**config.mk**
```make
export PLATFORM = ihp-sg13g2
export DESIGN_NAME = spi_regbus_flat
export DESIGN_NICKNAME = d
export VERILOG_FILES = /design/src/rtl/spi_regbus_pkg.sv /design/src/rtl/spi_regbus_if.sv /design/src/rtl/spi_regbus_syncbit.sv /design/src/rtl/spi_regbus.sv /design/src/flat_wrapper.sv
export SDC_FILE = /design/constraint.sdc
export NUM_CORES = 1
export LEC_CHECK = 0
export BUFFER_PORTS_ARGS = -buffer_cell sg13g2_buf_4
export CORE_MARGIN = 20
export CORE_UTILIZATION = 56
export DETAILED_ROUTE_END_ITERATION = 7
export PLACE_DENSITY = 0.81
export SETUP_SLACK_MARGIN = 0.15
export SLEW_MARGIN = 20
export SYNTH_ARGS = -nofsm -noshare
export SYNTH_HDL_FRONTEND = slang
export SYNTH_SLANG_ARGS = --single-unit
```
**constraint.sdc**
```tcl
create_clock -name clk -period 1.72 [get_ports clk]
set_input_delay 0.258 -clock clk [delete_from_list [all_inputs] [get_ports clk]]
set_output_delay 0.258 -clock clk [all_outputs]
set_load 0.02 [all_outputs]
```
**src/rtl/spi_regbus_pkg.sv**
```systemverilog
// regbus_pkg: shared register-bus address map, FSM state encoding and write-decode helper for spi_regbus.
// No ports (package).
package regbus_pkg;

    localparam logic [6:0] ADDR_CTRL     = 7'h00;
    localparam logic [6:0] ADDR_WDOGDIV  = 7'h01;
    localparam logic [6:0] ADDR_WDRESET  = 7'h02;
    localparam logic [6:0] ADDR_HWCFG    = 7'h03;
    localparam logic [6:0] ADDR_CFG0     = 7'h04;
    localparam logic [6:0] ADDR_CFG1     = 7'h05;
    localparam logic [6:0] ADDR_CFG2     = 7'h06;
    localparam logic [6:0] ADDR_ABORTCNT = 7'h0E;
    localparam logic [6:0] ADDR_VERSION  = 7'h0F;

    typedef enum logic [2:0] {ARM, IDLE, CMD, DATA, DONE} state_t;

    // Addresses whose writes produce a load strobe and update wrtdata.
    function automatic logic is_strobe_addr(input logic [6:0] a);
        return a inside {ADDR_CTRL, ADDR_WDOGDIV, ADDR_WDRESET, ADDR_CFG0, ADDR_CFG1, ADDR_CFG2};
    endfunction

endpackage

```
**src/rtl/spi_regbus_if.sv**
```systemverilog
// spi_regbus_if: SPI pins plus register-bus read inputs and write outputs of spi_regbus.
// Signals: sck, ss_n, mosi (SPI in), miso (SPI out), controlrdata, hwconfig (read values),
//          wrtdata, ctrlld, wdogdivld, wdreset, cfgld0/1/2 (write data and strobes).
// Modports: slave (the spi_regbus block), master (host/motor-control side).
interface spi_regbus_if;

    logic       sck;
    logic       ss_n;
    logic       mosi;
    logic       miso;
    logic [7:0] controlrdata;
    logic [7:0] hwconfig;
    logic [7:0] wrtdata;
    logic       ctrlld;
    logic       wdogdivld;
    logic       wdreset;
    logic       cfgld0;
    logic       cfgld1;
    logic       cfgld2;

    modport slave (
        input  sck, ss_n, mosi, controlrdata, hwconfig,
        output miso, wrtdata, ctrlld, wdogdivld, wdreset, cfgld0, cfgld1, cfgld2
    );

    modport master (
        output sck, ss_n, mosi, controlrdata, hwconfig,
        input  miso, wrtdata, ctrlld, wdogdivld, wdreset, cfgld0, cfgld1, cfgld2
    );

endinterface

```
**src/rtl/spi_regbus_syncbit.sv**
```systemverilog
// syncbit: STAGES-deep flop synchroniser for one asynchronous pin, cleared by async reset.
// Ports: clk, reset (async, active-high), d (async input), q (synchronised output).
module syncbit #(
    parameter int STAGES = 2
) (
    input  logic clk,
    input  logic reset,
    input  logic d,
    output logic q
);

    logic [STAGES-1:0] ff;

    always_ff @(posedge clk or posedge reset) begin
        if (reset) ff <= '0;
        else       ff <= {ff[STAGES-2:0], d};
    end

    assign q = ff[STAGES-1];

endmodule

```
**src/rtl/spi_regbus.sv**
```systemverilog
// spi_regbus: SPI mode-0 slave turning 16-bit host frames into register-bus writes and read-back.
// Ports: clk, reset (async, active-high), bus (spi_regbus_if.slave: sck/ss_n/mosi/miso,
//        controlrdata, hwconfig, wrtdata, ctrlld, wdogdivld, wdreset, cfgld0/1/2).
// Parameters: SYNCSTAGES (pin synchroniser depth, >=2), VERSION (value read at 0x0F).
// Optional feature: define REGBUS_ABORTCNT_EN for a saturating aborted-frame counter at 0x0E.
module spi_regbus
    import regbus_pkg::*;
#(
    parameter int         SYNCSTAGES = 2,
    parameter logic [7:0] VERSION    = 8'h01
) (
    input logic       clk,
    input logic       reset,
    spi_regbus_if.slave bus
);

    logic       s_sck, s_ss, s_mosi;
    logic       sck_d, ss_d;
    logic       rise, fall, abort;
    state_t     state;
    logic [3:0] cnt;
    logic [7:0] rx, tx, cmd, wrtdata, rd_mux, abort_rd;
    logic [6:0] addr;
    logic       pend;
    logic [5:0] strb;

    syncbit #(.STAGES(SYNCSTAGES)) u_sck  (.clk(clk), .reset(reset), .d(bus.sck),  .q(s_sck));
    syncbit #(.STAGES(SYNCSTAGES)) u_ss   (.clk(clk), .reset(reset), .d(bus.ss_n), .q(s_ss));
    syncbit #(.STAGES(SYNCSTAGES)) u_mosi (.clk(clk), .reset(reset), .d(bus.mosi), .q(s_mosi));

`ifdef REGBUS_ABORTCNT_EN
    logic [7:0] abortcnt;
    assign abort_rd = abortcnt;
`else
    assign abort_rd = 8'h00;
`endif

    assign rise = s_sck & ~sck_d;
    assign fall = ~s_sck & sck_d;
    assign addr = cmd[6:0];

    // A 16th rising edge coinciding with ss_n high wins: the frame completes rather than aborts.
    assign abort = s_ss && (state == CMD || (state == DATA && !(rise && cnt == 4'd15)));

    assign rd_mux = !cmd[7]                ? 8'h00 :
                    addr == ADDR_CTRL      ? bus.controlrdata :
                    addr == ADDR_HWCFG     ? bus.hwconfig :
                    addr == ADDR_VERSION   ? VERSION :
                    addr == ADDR_ABORTCNT  ? abort_rd : 8'h00;

    always_ff @(posedge clk or posedge reset) begin
        if (reset) begin
            state   <= ARM;
            cnt     <= '0;
            rx      <= '0;
            tx      <= '0;
            cmd     <= '0;
            sck_d   <= 1'b0;
            ss_d    <= 1'b0;
            pend    <= 1'b0;
            wrtdata <= '0;
            strb    <= '0;
`ifdef REGBUS_ABORTCNT_EN
            abortcnt <= '0;
`endif
        end else begin
            sck_d <= s_sck;
            ss_d  <= s_ss;
            pend  <= 1'b0;
            strb  <= '0;
            // Write commit one clk after the 16th edge: data and strobe appear together.
            if (pend) begin
                strb <= {addr == ADDR_CFG2, addr == ADDR_CFG1, addr == ADDR_CFG0,
                         addr == ADDR_WDRESET, addr == ADDR_WDOGDIV, addr == ADDR_CTRL};
                if (is_strobe_addr(addr)) wrtdata <= rx;
`ifdef REGBUS_ABORTCNT_EN
                if (addr == ADDR_ABORTCNT) abortcnt <= '0;
`endif
            end
            if (abort) begin
                state <= IDLE;
                tx    <= '0;
`ifdef REGBUS_ABORTCNT_EN
                abortcnt <= abortcnt + {7'd0, abortcnt != 8'hFF};
`endif
            end else begin
                case (state)
                    ARM:  if (s_ss) state <= IDLE;
                    IDLE: begin
                        cnt <= '0;
                        if (ss_d && !s_ss) state <= CMD;
                    end
                    CMD, DATA: begin
                        if (rise) begin
                            rx  <= {rx[6:0], s_mosi};
                            cnt <= cnt == 4'd15 ? cnt : cnt + 4'd1;
                            if (cnt == 4'd7) begin
                                cmd   <= {rx[6:0], s_mosi};
                                state <= DATA;
                            end
                            if (cnt == 4'd15) begin
                                pend  <= ~cmd[7];
                                state <= DONE;
                            end
                        end
                        // First falling edge of the data byte loads the read value; later ones shift.
                        if (fall && state == DATA) tx <= cnt == 4'd8 ? rd_mux : {tx[6:0], 1'b0};
                    end
                    DONE: if (s_ss) begin
                        state <= IDLE;
                        tx    <= '0;
                    end
                    default: state <= ARM;
                endcase
            end
        end
    end

    assign bus.miso      = tx[7];
    assign bus.wrtdata   = wrtdata;
    assign bus.ctrlld    = strb[0];
    assign bus.wdogdivld = strb[1];
    assign bus.wdreset   = strb[2];
    assign bus.cfgld0    = strb[3];
    assign bus.cfgld1    = strb[4];
    assign bus.cfgld2    = strb[5];

endmodule
```
**src/flat_wrapper.sv**
```systemverilog
// flat-port wrapper written by rule: the top's interface ports become plain ports
module spi_regbus_flat import regbus_pkg::*;
#(
    parameter int         SYNCSTAGES = 2,
    parameter logic [7:0] VERSION    = 8'h01
)
  (clk, reset, bus_sck, bus_ss_n, bus_mosi, bus_controlrdata, bus_hwconfig, bus_miso, bus_wrtdata, bus_ctrlld, bus_wdogdivld, bus_wdreset, bus_cfgld0, bus_cfgld1, bus_cfgld2);
  spi_regbus_if bus_i ();
  input logic clk;
  input logic reset;
  input wire logic [$bits(bus_i.sck)-1:0] bus_sck;
  input wire logic [$bits(bus_i.ss_n)-1:0] bus_ss_n;
  input wire logic [$bits(bus_i.mosi)-1:0] bus_mosi;
  input wire logic [$bits(bus_i.controlrdata)-1:0] bus_controlrdata;
  input wire logic [$bits(bus_i.hwconfig)-1:0] bus_hwconfig;
  output wire logic [$bits(bus_i.miso)-1:0] bus_miso;
  output wire logic [$bits(bus_i.wrtdata)-1:0] bus_wrtdata;
  output wire logic [$bits(bus_i.ctrlld)-1:0] bus_ctrlld;
  output wire logic [$bits(bus_i.wdogdivld)-1:0] bus_wdogdivld;
  output wire logic [$bits(bus_i.wdreset)-1:0] bus_wdreset;
  output wire logic [$bits(bus_i.cfgld0)-1:0] bus_cfgld0;
  output wire logic [$bits(bus_i.cfgld1)-1:0] bus_cfgld1;
  output wire logic [$bits(bus_i.cfgld2)-1:0] bus_cfgld2;
  assign bus_i.sck = bus_sck;
  assign bus_i.ss_n = bus_ss_n;
  assign bus_i.mosi = bus_mosi;
  assign bus_i.controlrdata = bus_controlrdata;
  assign bus_i.hwconfig = bus_hwconfig;
  assign bus_miso = bus_i.miso;
  assign bus_wrtdata = bus_i.wrtdata;
  assign bus_ctrlld = bus_i.ctrlld;
  assign bus_wdogdivld = bus_i.wdogdivld;
  assign bus_wdreset = bus_i.wdreset;
  assign bus_cfgld0 = bus_i.cfgld0;
  assign bus_cfgld1 = bus_i.cfgld1;
  assign bus_cfgld2 = bus_i.cfgld2;
  spi_regbus #(.SYNCSTAGES(SYNCSTAGES), .VERSION(VERSION)) u_core (.clk(clk), .reset(reset), .bus(bus_i));
endmodule
```
# [Word-level counts from Yosys, hierarchy flattened]
# Index checks and enable logic that the tools add are counted.
[word_totals] in_bits=21 output_inout_bits=15 register_bits=54 wordCells=87
[op_classes] n_eq_ne=22 bitwise_logic=6 reduce_logical=21 n_addsub=1 mux=24
[ops] cell="$mux 8" count=7
[ops] cell="$eq 7x3->1 const B" count=3
[ops] cell="$mux 3" count=6
[ops] cell="$pmux 8 s2" count=1
[ops] cell="$eq 7x2->1 const B" count=2
[ops] cell="$ne 3x1->1 const B" count=4
[ops] cell="$reduce_and 4->1" count=3
[ops] cell="$pmux 3 s3" count=1
[ops] cell="$eq 4x4->1 const B" count=2
[ops] cell="$mux 4" count=2
[ops] cell="$pmux 4 s2" count=1
[ops] cell="$eq 7x1->1 const B" count=1
[ops] cell="$eq 7x4->1 const B" count=1
[ops] cell="$logic_not 7->1" count=1
[ops] cell="$eq 3x2->1 const B" count=2
[ops] cell="$mux 6" count=1
[ops] cell="$reduce_and 3->1" count=2
[ops] cell="$reduce_bool 6->1" count=1
[ops] cell="$logic_and 1x1->1" count=5
[ops] cell="$mux 1" count=5
[ops] cell="$add 4x1->4 const B" count=1
[ops] cell="$eq 4x3->1 const B" count=1
[ops] cell="$ne 4x1->1 const B" count=1
[ops] cell="$not 1->1" count=4
[ops] cell="other kinds (13)" count=16

# [Longest topological paths before layout]
# Gate-level depths: netlist of the first run.
[logic_depth] depth_word=9 depth_mapped=7 mapped_depth_nobuf=5

# [Hierarchy]
# A second synthesis of the first run with hierarchy kept.
[unflattened] cells_unflattened=221 hier_area_um2=4446.5
[by_module_without_submodules] mod="spi_regbus" area_each_um2=4130.8 cells_each=212 seq_area_each_um2=2351.5 instances=1
[by_module_without_submodules] mod="syncbit" area_each_um2=105.2 cells_each=3 seq_area_each_um2=98.0 instances=3

# [Worst setup path after synthesis of the first run]
# Ideal clock, no wire load.
[synth_timing] path_type="flip-flop to flip-flop" from="register u_core.cnt[0]" to="register u_core.tx[0]" slack_ps=690 required_time_ps=1603 t_arrival_ps=913 stages_incl_launch_ff=7 path_buffers=2 synth_period_minus_slack_ps=1030 cell_sequence="dfrbpq_1 -> nand4_1 -> buf_4 -> or3_1 -> a221oi_1 -> buf_2 -> a21o_1"
[synth_between] elab_chain_len=8
[synth_lines] element="start: declaration" line="spi_regbus.sv:21" text="logic [3:0] cnt;"
[synth_lines] element="start signal: assignment" line="spi_regbus.sv:96" text="cnt <= cnt == 4'd15 ? cnt : cnt + 4'd1;"
[synth_lines] element="$eq 4x4->1" line="spi_regbus.sv:43" text="assign abort = s_ss && (state == CMD || (state == DATA && !(rise && cnt == 4'd15)));"
[synth_lines] element="$logic_and 1x1->1" line="spi_regbus.sv:43"
[synth_lines] element="$logic_not 1->1" line="spi_regbus.sv:43"
[synth_lines] element="$logic_and 1x1->1" line="spi_regbus.sv:43"
[synth_lines] element="$logic_or 1x1->1" line="spi_regbus.sv:43"
[synth_lines] element="$logic_and 1x1->1" line="spi_regbus.sv:43"
[synth_lines] element="$ne 3x1->1 (no source line) (tied with other cells)"
[synth_lines] element="$reduce_and 3->1 (no source line)"
[synth_lines] element="end signal: assignment" line="spi_regbus.sv:107" text="if (fall && state == DATA) tx <= cnt == 4'd8 ? rd_mux : {tx[6:0], 1'b0};"
[synth_lines] element="end: declaration" line="spi_regbus.sv:22" text="logic [7:0] rx, tx, cmd, wrtdata, rd_mux, abort_rd;"
# Several ways; a longest one is shown, not always the timed one. The select of a mux whose other input is x is not followed.
# A chain may end at the register's enable or synchronous reset.

# [Worst setup path in the final report of the first run]
[layout_timing] from="register u_core.cnt[0]" to="register u_core.rx[2]"
[layout_between] elab_chain_len=8
[layout_lines] element="$eq 4x4->1" line="spi_regbus.sv:43"
[layout_lines] element="$logic_and 1x1->1" line="spi_regbus.sv:43"
[layout_lines] element="$logic_not 1->1" line="spi_regbus.sv:43"
[layout_lines] element="$logic_and 1x1->1" line="spi_regbus.sv:43"
[layout_lines] element="$logic_or 1x1->1" line="spi_regbus.sv:43"
[layout_lines] element="$logic_and 1x1->1" line="spi_regbus.sv:43"
[layout_lines] element="$not 1->1 (no source line)"
[layout_lines] element="$reduce_and 3->1 (no source line)"
[layout_lines] element="end signal: assignment" line="spi_regbus.sv:95" text="rx <= {rx[6:0], s_mosi};"
[layout_lines] element="end: declaration" line="spi_regbus.sv:22"
# Every way passes these cells.

==> results.ini, run 1 <==
[cells_and_area]
syn_to_final_growth_pct = 15.6
fill_cells = 339
drive_above_1_share_pct = 18.6
nNetsFinal = 284
multi_input_comb_area_mm2 = 0.00149
antennaDiodeCount = 0
seq_area_mm2 = 0.00265

[worst_setup_path]
rr_worst_depth = 5
cp_top_family = simple AND/OR/NAND/NOR gates
crit_path_start_kind = register
worstPathCellList = nand4_1, o21ai_1, nand3_1, buf_1, mux2_1
crit_path_max_incr_delay_ns = 0.26
endpoint_kind = register
rr_startpoint = u_core.cnt[0]
cp_max_fo = 8
reg2reg_slack_ns = 0.43
critPathKind = reg2reg
arrival_ns = 1.40
crit_buf_inv = 1
reg2reg_to = u_core.rx[2]
crit_required_ns = 1.84
cp_slowest_cell = dfrbpq_1

[routing]
wl_per_cell_um = 24.1
drtPass1Iterations = 4
drt-total-wl_um = 6350
postRouteAntennaNets = 0
drtIter0Drc = 59
vias = 1652
drc = 0
avgViaCountPerCell = 6.28

[cts]
ctsResizeCount = 0
cts_sinks = 54
root_buffer = buf_4
cts_setup_buffers = 0
clk_pin_slew_ns = 0.05
max-clock-path-buffers = 2
clk_latency_ns = 0.24
postCtsHoldBufs = 0
htree_levels = 3
cts_tree = built
cts_buffers = 9

[placed_design]
dp_hpwl_um = 4940
port_buffers = 35
gp_congestion = 0.478

[timing]
finalCritPeriodShare_pct = 74.8
hold_viol = 0
fin_hold_ws_ns = 0.109
setup_tns_ns = 0
worst-slew-pin-transition_ns = 0.315
skew_ns = 0.00842
slew_violations = 0
drv_fanout = 0
min_period_ns = 1.29
max_freq_mhz = 777
rsz0062_at_grt = no
slew_headroom_pct = 87.4
setup-violations-final = 0

[synthesis]
ys_types = 26
yosysMostFrequentCell = dfrbpq_1
avgSynthCellArea_um2 = 20.5
synth.area.top_cells = dfrbpq_1 (62%), mux2_1 (11%), a22oi_1 (4.0%), nand2_1 (3.7%), o21ai_1 (2.5%)
yosysSeqAreaShare_pct = 61.6
synth_ff_type = dfrbpq_1
synth.largest_area_cell = dfrbpq_1
synthTopCellsByCount = dfrbpq_1 (54), mux2_1 (25), nand2_1 (22)
synth_nets = 231
syn_inst = 210
synth.cell_area_mm2 = 0.00430
synth-seq-cells = 54
yosys.area.top_type_share_pct = 61.6
yosys_warnings = 1

[status]
outcome = complete, no violations

[global_route]
grt_pass1_wl_um = 10500
grt_max_degree = 9
gr-total-overflow = 0
grt_use_total_pct = 5.84
grt_pass1_vias = 1723
antenna_found_initial = 0

[floorplanning]
nWellTaps = 0
num_io_pins = 36
std_cell_rows = 22
dieHeight_um = 128
die_w_um = 128
die_area_mm2 = 0.0163
core_mm2 = 0.00726
start_util_pct = 59.1

[hold_path]
holdPathStages = 1
whs_endpoint = u_core.u_mosi.ff[0]
hold_path.class = in2reg
worstHoldStart = bus_mosi

[power_and_ir_drop]
peakVddDrop_v = 0.00388
power.density_mw_per_mm2 = 493
finalPower_mw = 2.45
p_leak_nw = 176

[flow_run]
max-cap-violations = 0

-- layer usage --
| layer | routed length [um] | track usage [%] | share of wire (%) | up-vias |
|---|---|---|---|---|
| Metal3 | 3180 | 10.2 | 50 | 19 |
| Metal1 | - | - | - | 887 |
| Metal2 | 3080 | 13.6 | 49 | 744 |
| Metal5 | 12 | 0 | 0.19 | - |
| Metal4 | 72 | 0 | 1.1 | 2 |
-- area by class of cell --
type | count | area share, %
Clock buffer | 9 | 2.63
Clock inverter | 2 | 0.219
Inverter | 13 | 1.42
Multi-Input combinational cell | 135 | 30.0
Sequential cell | 54 | 53.3
Timing Repair Buffer | 50 | 12.5
-- cell usage in the layout, fill, tap and decap left out --
master	synthesis	routed
nand3_1	7	7
nor2_2	1	1
dfrbpq_1	54	54
or3_1	2	2
buf_4	4	44
nor4_2	1	1
a21o_1	1	1
and2_1	4	4
nand2_1	22	22
a21oi_1	3	3
nand3b_1	2	2
buf_2	2	1
buf_1	2	14
a221oi_1	1	1
nor3_2	2	2
nand2b_1	6	6
inv_1	13	15
a22oi_1	16	16
or2_1	2	2
nand4_1	5	5
o21ai_1	12	12
nor2_1	8	8
nor3_1	8	8
mux2_1	25	25
nor2b_1	6	6
nor4_1	1	1
-- report_power, final --
group	internal, mW	switching [mW]	total, mW
Clock	0.196	0.250	0.446
Combinational	0.0879	0.0936	0.182
Sequential	1.77	0.0480	1.82
Total	2.06	0.392	2.45
-- worst max-delay path by stage --
stage                   from                    end  cells after the start
2_1_floorplan          reset  u_core.bus.wrtdata[0]                      1
3_3_place_gp   u_core.cnt[0]           u_core.rx[0]                      5
3_5_place_dp   u_core.cnt[0]           u_core.rx[2]                      5
4_1_cts        u_core.cnt[0]           u_core.rx[2]                      5
5_1_grt        u_core.cnt[0]           u_core.rx[2]                      5
6_report       u_core.cnt[0]           u_core.rx[2]                      5
-- registers in the layout (all words and copies together), names as in the netlist --
signal / count
u_core.u_mosi.ff: 2
u_core.cmd: 8
u_core.strb: 6
u_core.state: 3
u_core.sck_d: 1
u_core.cnt: 4
u_core.rx: 8
u_core.u_sck.ff: 2
u_core.pend: 1
u_core.tx: 8
u_core.ss_d: 1
u_core.bus.wrtdata: 8
u_core.u_ss.ff: 2
-- cell families (layout without fill, tap and decap cells) --
kind of cell           after synthesis  count (layout)  synth area share [%]
AO/OA/AOI/OAI                       33              33                  7.84
flip-flops                          54              54                  61.6
multiplexers                        25              25                  10.6
AND/OR/NAND/NOR                     77              77                  16.3
buffers and inverters               21              74                  3.76
-- metrics by stage --
step / worst slack, ns / area (um^2) / util [%] / std cells
final: 0.434 / 4970 / 68.4 / 263
after floorplan: 0.308 / 4300 / - / 210
after global routing: 0.344 / 4970 / 68.4 / 263
after global placement: 0.538 / 4820 / 66.4 / 252
after detailed placement: 0.460 / 4820 / 66.4 / 252
after CTS: 0.437 / 4970 / 68.4 / 263
Note: power is estimated with default switching activity, not from simulation.
==> run 2, diff against run 1 <==
- clock period: 1.72 -> 1.2 ns (I/O delays scaled with it)
==> run 2 against run 1 <==
- cell count increased by 6.5%
- fmax grew 17%
- clock power rose by 40%
- sequential cell count is the same
- sequential share of layout area is 2.8 points lower
- core utilization rose by 3.8 points
- non-clock buffer count increased by 17
- count of clock-buffer cells in the layout unchanged
- sequential power increased by 42%
- die area did not move
==> results.ini, run 2 (synthesis results as in run 1) <==
[status]
outcome = complete, no violations

[floorplanning]
std_cell_rows = 22  ; unchanged
die_w_um = 128  ; unchanged
die_area_mm2 = 0.0163  ; unchanged
dieHeight_um = 128  ; unchanged
start_util_pct = 59.1  ; unchanged
num_io_pins = 36  ; unchanged
nWellTaps = 0  ; unchanged
core_mm2 = 0.00726  ; unchanged

[worst_setup_path]
worstPathCellList = nand2b_1, or3_1, a221oi_1, buf_4, a21o_1
crit_buf_inv = 1  ; unchanged
crit_path_max_incr_delay_ns = 0.21  ; -0.05 ns
endpoint = u_core.tx[0]
startpoint = u_core.sck_d
rr_worst_depth = 5  ; unchanged
cp_top_family = simple AND/OR/NAND/NOR gates
cp_slowest_cell = dfrbpq_1
endpoint_kind = register
crit_required_ns = 1.31  ; -0.53 ns
reg2reg_to = u_core.tx[0]
reg2reg_slack_ns = 0.10  ; -0.33 ns
cp_max_fo = 8  ; unchanged
critPathKind = reg2reg
rr_startpoint = u_core.sck_d
cp.depth = 5  ; unchanged
arrival_ns = 1.21  ; -0.19 ns
crit_path_start_kind = register

[placed_design]
gp_congestion = 0.482  ; +0.88%
dp_cells = 262  ; +4.0%
dp_hpwl_um = 5040  ; +2.0%
port_buffers = 35  ; unchanged

[cells_and_area]
most-common-layout-cells = dfrbpq_1 (53), buf_4 (46), mux2_1 (25)
nNetsFinal = 301  ; +6.0%
final_common_cell = dfrbpq_1
drive_above_1_share_pct = 26.8  ; +8.2 points
antennaDiodeCount = 0  ; unchanged
stdcell_count = 280  ; +6.5%
syn_to_final_growth_pct = 22.0

[cts]
htree_levels = 3  ; unchanged
clk_latency_ns = 0.23  ; about the same
cts_tree = built
cts_buffers = 9  ; unchanged
root_buffer = buf_4
cts_sinks = 54  ; unchanged
clk_pin_slew_ns = 0.05  ; about the same
max-clock-path-buffers = 2  ; unchanged

[routing]
metal2_length_um = 3410  ; +11%
drtIter0Drc = 77  ; +31%
avgViaCountPerCell = 6.08  ; -3.2%
postRouteAntennaNets = 0  ; unchanged
wl_metal3_um = 3080  ; -3.0%
wl_metal4_um = 148  ; +110%
drc = 0  ; unchanged
drtPass1Iterations = 4  ; unchanged
wl_per_cell_um = 23.8  ; -1.4%
drt-total-wl_um = 6660  ; +5.0%
vias = 1703  ; +3.1%

[global_route]
grt_pass1_wl_um = 10300  ; -2.4%
grt_pass1_vias = 1698  ; -1.5%
grt_max_degree = 9  ; unchanged
grt_use_total_pct = 5.70  ; -0.13 points
antenna_found_initial = 0  ; unchanged
gr-total-overflow = 0  ; unchanged

[timing]
skew_ns = 0.00454  ; -0.00389 ns
setup-violations-final = 0  ; unchanged
slew_violations = 0  ; unchanged
max_freq_mhz = 909  ; +17%
slew_headroom_pct = 88.1  ; +0.64 points
drv_fanout = 0  ; unchanged
hold_viol = 0  ; unchanged
rsz0062_at_grt = yes
worst-slew-pin-transition_ns = 0.299  ; -0.0160 ns
setup_tns_ns = 0  ; unchanged
min_period_ns = 1.10  ; -0.187 ns
finalCritPeriodShare_pct = 91.6  ; +17 points

[power_and_ir_drop]
power.density_mw_per_mm2 = 677  ; +37%
peakVddDrop_v = 0.00571  ; +47%
p_leak_nw = 162  ; -7.5%

[hold_path]
hold_path.class = in2reg

[flow_run]
max-cap-violations = 0  ; unchanged

-- run 2: changes by cell type in the layout (fill, tap and decap cells not counted) --
cell	before	now
dfrbpq_1	54	53
inv_1	15	14
dfrbpq_2	0	1
nand2_1	22	12
nand2_2	0	10
buf_4	44	46
nor2b_2	0	2
buf_2	1	6
buf_8	0	5
inv_2	0	1
buf_1	14	19
nor2b_1	6	4
-- run 2: how the worst min path moves through the flow --
| stage | cells past startpoint | start | to | slack, ns |
|---|---|---|---|---|
| 3_3_place_gp | 0 | u_core.u_mosi.ff[0] | u_core.u_mosi.ff[1] | 0.18 |
| 6_report | 1 | bus_sck | u_core.u_sck.ff[0] | 0.04 |
| 3_5_place_dp | 0 | u_core.u_ss.ff[0] | u_core.u_ss.ff[1] | 0.19 |
| 5_1_grt | 1 | bus_sck | u_core.u_sck.ff[0] | 0.005 |
| 4_1_cts | 1 | bus_sck | u_core.u_sck.ff[0] | 0.03 |
| 2_1_floorplan | 0 | u_core.u_mosi.ff[0] | u_core.u_mosi.ff[1] | 0.18 |
-- run 2: layout make-up --
cell class / count / area (um^2)
inverters: 13 / 72.6
repair buffers: 67 / 847
clock inverters: 2 / 10.9
multi-input cells: 135 / 1530
flip-flops and latches: 54 / 2650
clock buffers: 9 / 131
fillers: 327 / 2020
-- run 2: routing by layer --
| metal | global-route usage [%] | share of wire, % | up-vias |
|---|---|---|---|
| Metal5 | 0 | 0.26 | - |
| Metal4 | 0 | 2.2 | 3 |
| Metal1 | - | - | 920 |
| Metal3 | 9.15 | 46 | 26 |
| Metal2 | 14.3 | 51 | 754 |
-- run 2: where the power goes --
part,internal (mW),switching [mW]
clock network,0.281,0.344
logic,0.159,0.173
registers,2.54,0.0521
-- run 2: worst register-to-register path: cells and delay by family, from the launching register on --
kind	cells	stage delay, ns
AOI/OAI and AO/OA	2	0.25
buffers and inverters	1	0.17
DFF	1	0.21
and+or+nand+nor	2	0.36
-- run 2: through the flow --
step | hold slack, ns | util (%) | setup WS [ns] | total power, mW | cell area, um^2
2_1_floorplan | 0.184 | - | 0.170 | 2.80 | 4300
3_3_place_gp | 0.185 | 67.8 | 0.128 | 2.90 | 4930
3_5_place_dp | 0.186 | 67.8 | 0.0997 | 2.92 | 4930
4_1_cts | 0.0250 | 70.1 | 0.144 | 3.53 | 5090
5_1_grt | 0.00478 | 72.2 | 0.00331 | 3.67 | 5240
6_report | 0.0359 | 72.2 | 0.100 | 3.55 | 5240
-- run 2: timing repair --
action	4_1_cts	5_1_grt
hold buffers	0	0
endpoints found under the setup margin	26	29
pin swaps	2	14
gates resized for setup	6	21
setup buffers	1	6
==> run 3, diff against run 2 <==
- CORE_ASPECT_RATIO: unset -> 0.75
==> run 3 against run 2 <==
- sequential power barely moved
- register-to-register slack got worse by 0.05 ns
- die area rose by 0.45%
- sequential cell count did not move
- via count rose by 6.0%
- routed wire length rose by 11%
- cell area rose by 0.97%
- core utilization rose by 0.96 points
- sequential share of layout area fell by 0.42 points
- global-route usage rose by 0.25 points
- cell count rose by 3.9%
- non-clock buffer count rose by 11
- critical path type unchanged
- critical endpoint is now u_core.rx[0]
- largest cell class unchanged
==> results.ini, run 3 (synthesis results as in run 1) <==
[routing]
drtPass1Iterations = 4  ; unchanged
drtIter0Drc = 124  ; +61%
vias = 1805  ; +6.0%
drt-total-wl_um = 7390  ; +11%
postRouteAntennaNets = 0  ; unchanged
avgViaCountPerCell = 6.20  ; +2.0%
wl_per_cell_um = 25.4  ; +6.7%
drc = 0  ; unchanged

[global_route]
grt_use_total_pct = 5.95  ; +0.25 points
antenna_found_initial = 0  ; unchanged
grt_pass1_vias = 1755  ; +3.4%
grt_max_degree = 9  ; unchanged
gr-total-overflow = 0  ; unchanged
grt_pass1_wl_um = 10900  ; +5.9%

[placed_design]
placed_area_mm2 = 0.00490  ; -0.48%
dp_hpwl_um = 5130  ; +1.8%
gp_congestion = 0.507  ; +5.3%
port_buffers = 35  ; unchanged
dpl_worst_slack_ns = 0.0292  ; -0.0705 ns

[power_and_ir_drop]
peakVddDrop_v = 0.00587  ; +2.7%
cellInternalPower_mw = 2.98  ; about the same
clkPwrFrac_pct = 18.1  ; +0.5 points
p_sw_mw = 0.607  ; +6.6%
power.density_mw_per_mm2 = 678  ; +0.10%
p_leak_nw = 162  ; -0.46%
power_frac_seq_pct = 72.4  ; -0.6 points
switching_share_pct = 16.9  ; +0.88 points
p_comb_share_pct = 9.6  ; +0.2 points

[cells_and_area]
antennaDiodeCount = 0  ; unchanged
nNetsFinal = 312  ; +3.7%
final_util_pct = 73.1  ; +0.96 points
syn_to_final_growth_pct = 23.2
final_common_cell = dfrbpq_1
drive_above_1_share_pct = 25.8  ; -1.0 points
postLayoutCellArea_mm2 = 0.00529  ; +0.97%
most-common-layout-cells = dfrbpq_1 (51), buf_4 (45), buf_1 (31)

[cts]
clk_pin_slew_ns = 0.05  ; about the same
clk_latency_ns = 0.24  ; about the same
cts_tree = built
cts_sinks = 54  ; unchanged
max-clock-path-buffers = 2  ; unchanged
root_buffer = buf_4
htree_levels = 3  ; unchanged
cts_buffers = 9  ; unchanged

[timing]
rsz0062_at_grt = yes
hold_viol = 0  ; unchanged
setup_tns_ns = 0  ; unchanged
drv_fanout = 0  ; unchanged
slew_headroom_pct = 88.1  ; about the same
setup-violations-final = 0  ; unchanged
worst-slew-pin-transition_ns = 0.298  ; -0.00167 ns
skew_ns = 0.00997  ; +0.00543 ns
min_period_ns = 1.15  ; +0.0516 ns
max_freq_mhz = 869  ; -4.5%
worst_slack_ns = 0.0487  ; -0.0516 ns
slew_violations = 0  ; unchanged
finalCritPeriodShare_pct = 95.9  ; +4.3 points

[hold_path]
worstHoldStart = bus_mosi
whs_endpoint = u_core.u_mosi.ff[0]
holdPathStages = 1  ; unchanged
hold_path.class = in2reg

[floorplanning]
num_io_pins = 36  ; unchanged
die_area_mm2 = 0.0164  ; +0.45%
core_mm2 = 0.00724  ; -0.35%
die_w_um = 141  ; +11%
std_cell_rows = 19  ; -14%
nWellTaps = 0  ; unchanged
start_util_pct = 59.3  ; +0.21 points
dieHeight_um = 116  ; -9.2%

[worst_setup_path]
crit_path_start_kind = register
endpoint_kind = register
worstPathCellList = nand4_1, buf_2, o21ai_1, nand3_1, buf_8, mux2_1
reg2reg_slack_ns = 0.05  ; -0.05 ns
rr_startpoint = u_core.cnt[2]
cp_slowest_cell = dfrbpq_1
crit_required_ns = 1.32  ; about the same
reg2reg_to = u_core.rx[0]
crit_path_max_incr_delay_ns = 0.19  ; -0.02 ns
critPathKind = reg2reg
crit_buf_inv = 2  ; +1
cp_top_family = simple AND/OR/NAND/NOR gates
cp_max_fo = 8  ; unchanged
rr_worst_depth = 6  ; +1
arrival_ns = 1.27  ; +0.06 ns

[status]
outcome = complete, no violations

[flow_run]
max-cap-violations = 0  ; unchanged

==> run 3: cell count changes in the layout (fill, tap and decap cells not counted), moves of 2 or more <==
| cell | previous run | this run |
|---|---|---|
| buf_1 | 19 | 31 |
| dfrbpq_2 | 1 | 3 |
| nor3_1 | 8 | 6 |
| buf_2 | 6 | 8 |
| nand2_1 | 12 | 17 |
| nor3_2 | 2 | 4 |
| dfrbpq_1 | 53 | 51 |
| buf_8 | 5 | 3 |
| nand2_2 | 10 | 5 |
==> run 3: worst reg2reg max path: cells and delay by family (launching register included) <==
kind,cells,stage delay [ns]
AO/OA/AOI/OAI,1,0.10
buffers and inverters,2,0.27
flip-flops,1,0.19
multiplexers,1,0.14
AND/OR/NAND/NOR,2,0.34
==> run 3: cell type report <==
cell class	instances	area, um^2
multi-input combinational	135	1540
timing repair buffer	78	891
clock buffer	9	131
inverter	13	72.6
sequential	54	2650
clock inverter	2	10.9
fill	303	1950
==> run 3: metrics by stage <==
stage,hold WS [ns],cells,power (mW)
finish,0.0300,291,3.59
global route,0.00565,291,3.69
CTS,0.0217,282,3.57
detailed placement,0.186,262,2.92
global placement,0.184,262,2.90
floorplan,0.184,210,2.80
==> run 3: layer usage <==
metal	wire length [um]	track usage [%]	up-vias
Metal1	-	-	940
Metal2	3670	14.1	802
Metal3	3420	10.1	63
Metal4	293	0	0
Metal5	0	0	-
==> run 3: how the worst max path moves through the flow <==
stage	to	cells after the start	startpoint	slack [ns]
floorplan	u_core.tx[0]	6	u_core.cnt[0]	0.17
global placement	u_core.rx[1]	6	u_core.cnt[0]	0.09
detailed placement	u_core.rx[0]	6	u_core.cnt[0]	0.03
CTS	u_core.rx[0]	6	u_core.cnt[0]	0.09
global route	u_core.rx[0]	6	u_core.cnt[2]	-0.03
finish	u_core.rx[0]	6	u_core.cnt[2]	0.05
==> run 3: what timing repair did <==
item,4_1_cts,5_1_grt
resized for setup,10,17
setup buffers,9,9
setup endpoints to repair,25,34
hold buffers,0,0
pin swaps,9,9
==> run 3: power groups by stage <==
stage | registers, mW | clock network, mW | logic, mW
floorplan | 2.61 | 0 | 0.187
global placement | 2.63 | 0 | 0.272
detailed placement | 2.63 | 0 | 0.289
CTS | 2.60 | 0.655 | 0.316
global route | 2.60 | 0.711 | 0.373
finish | 2.60 | 0.648 | 0.344
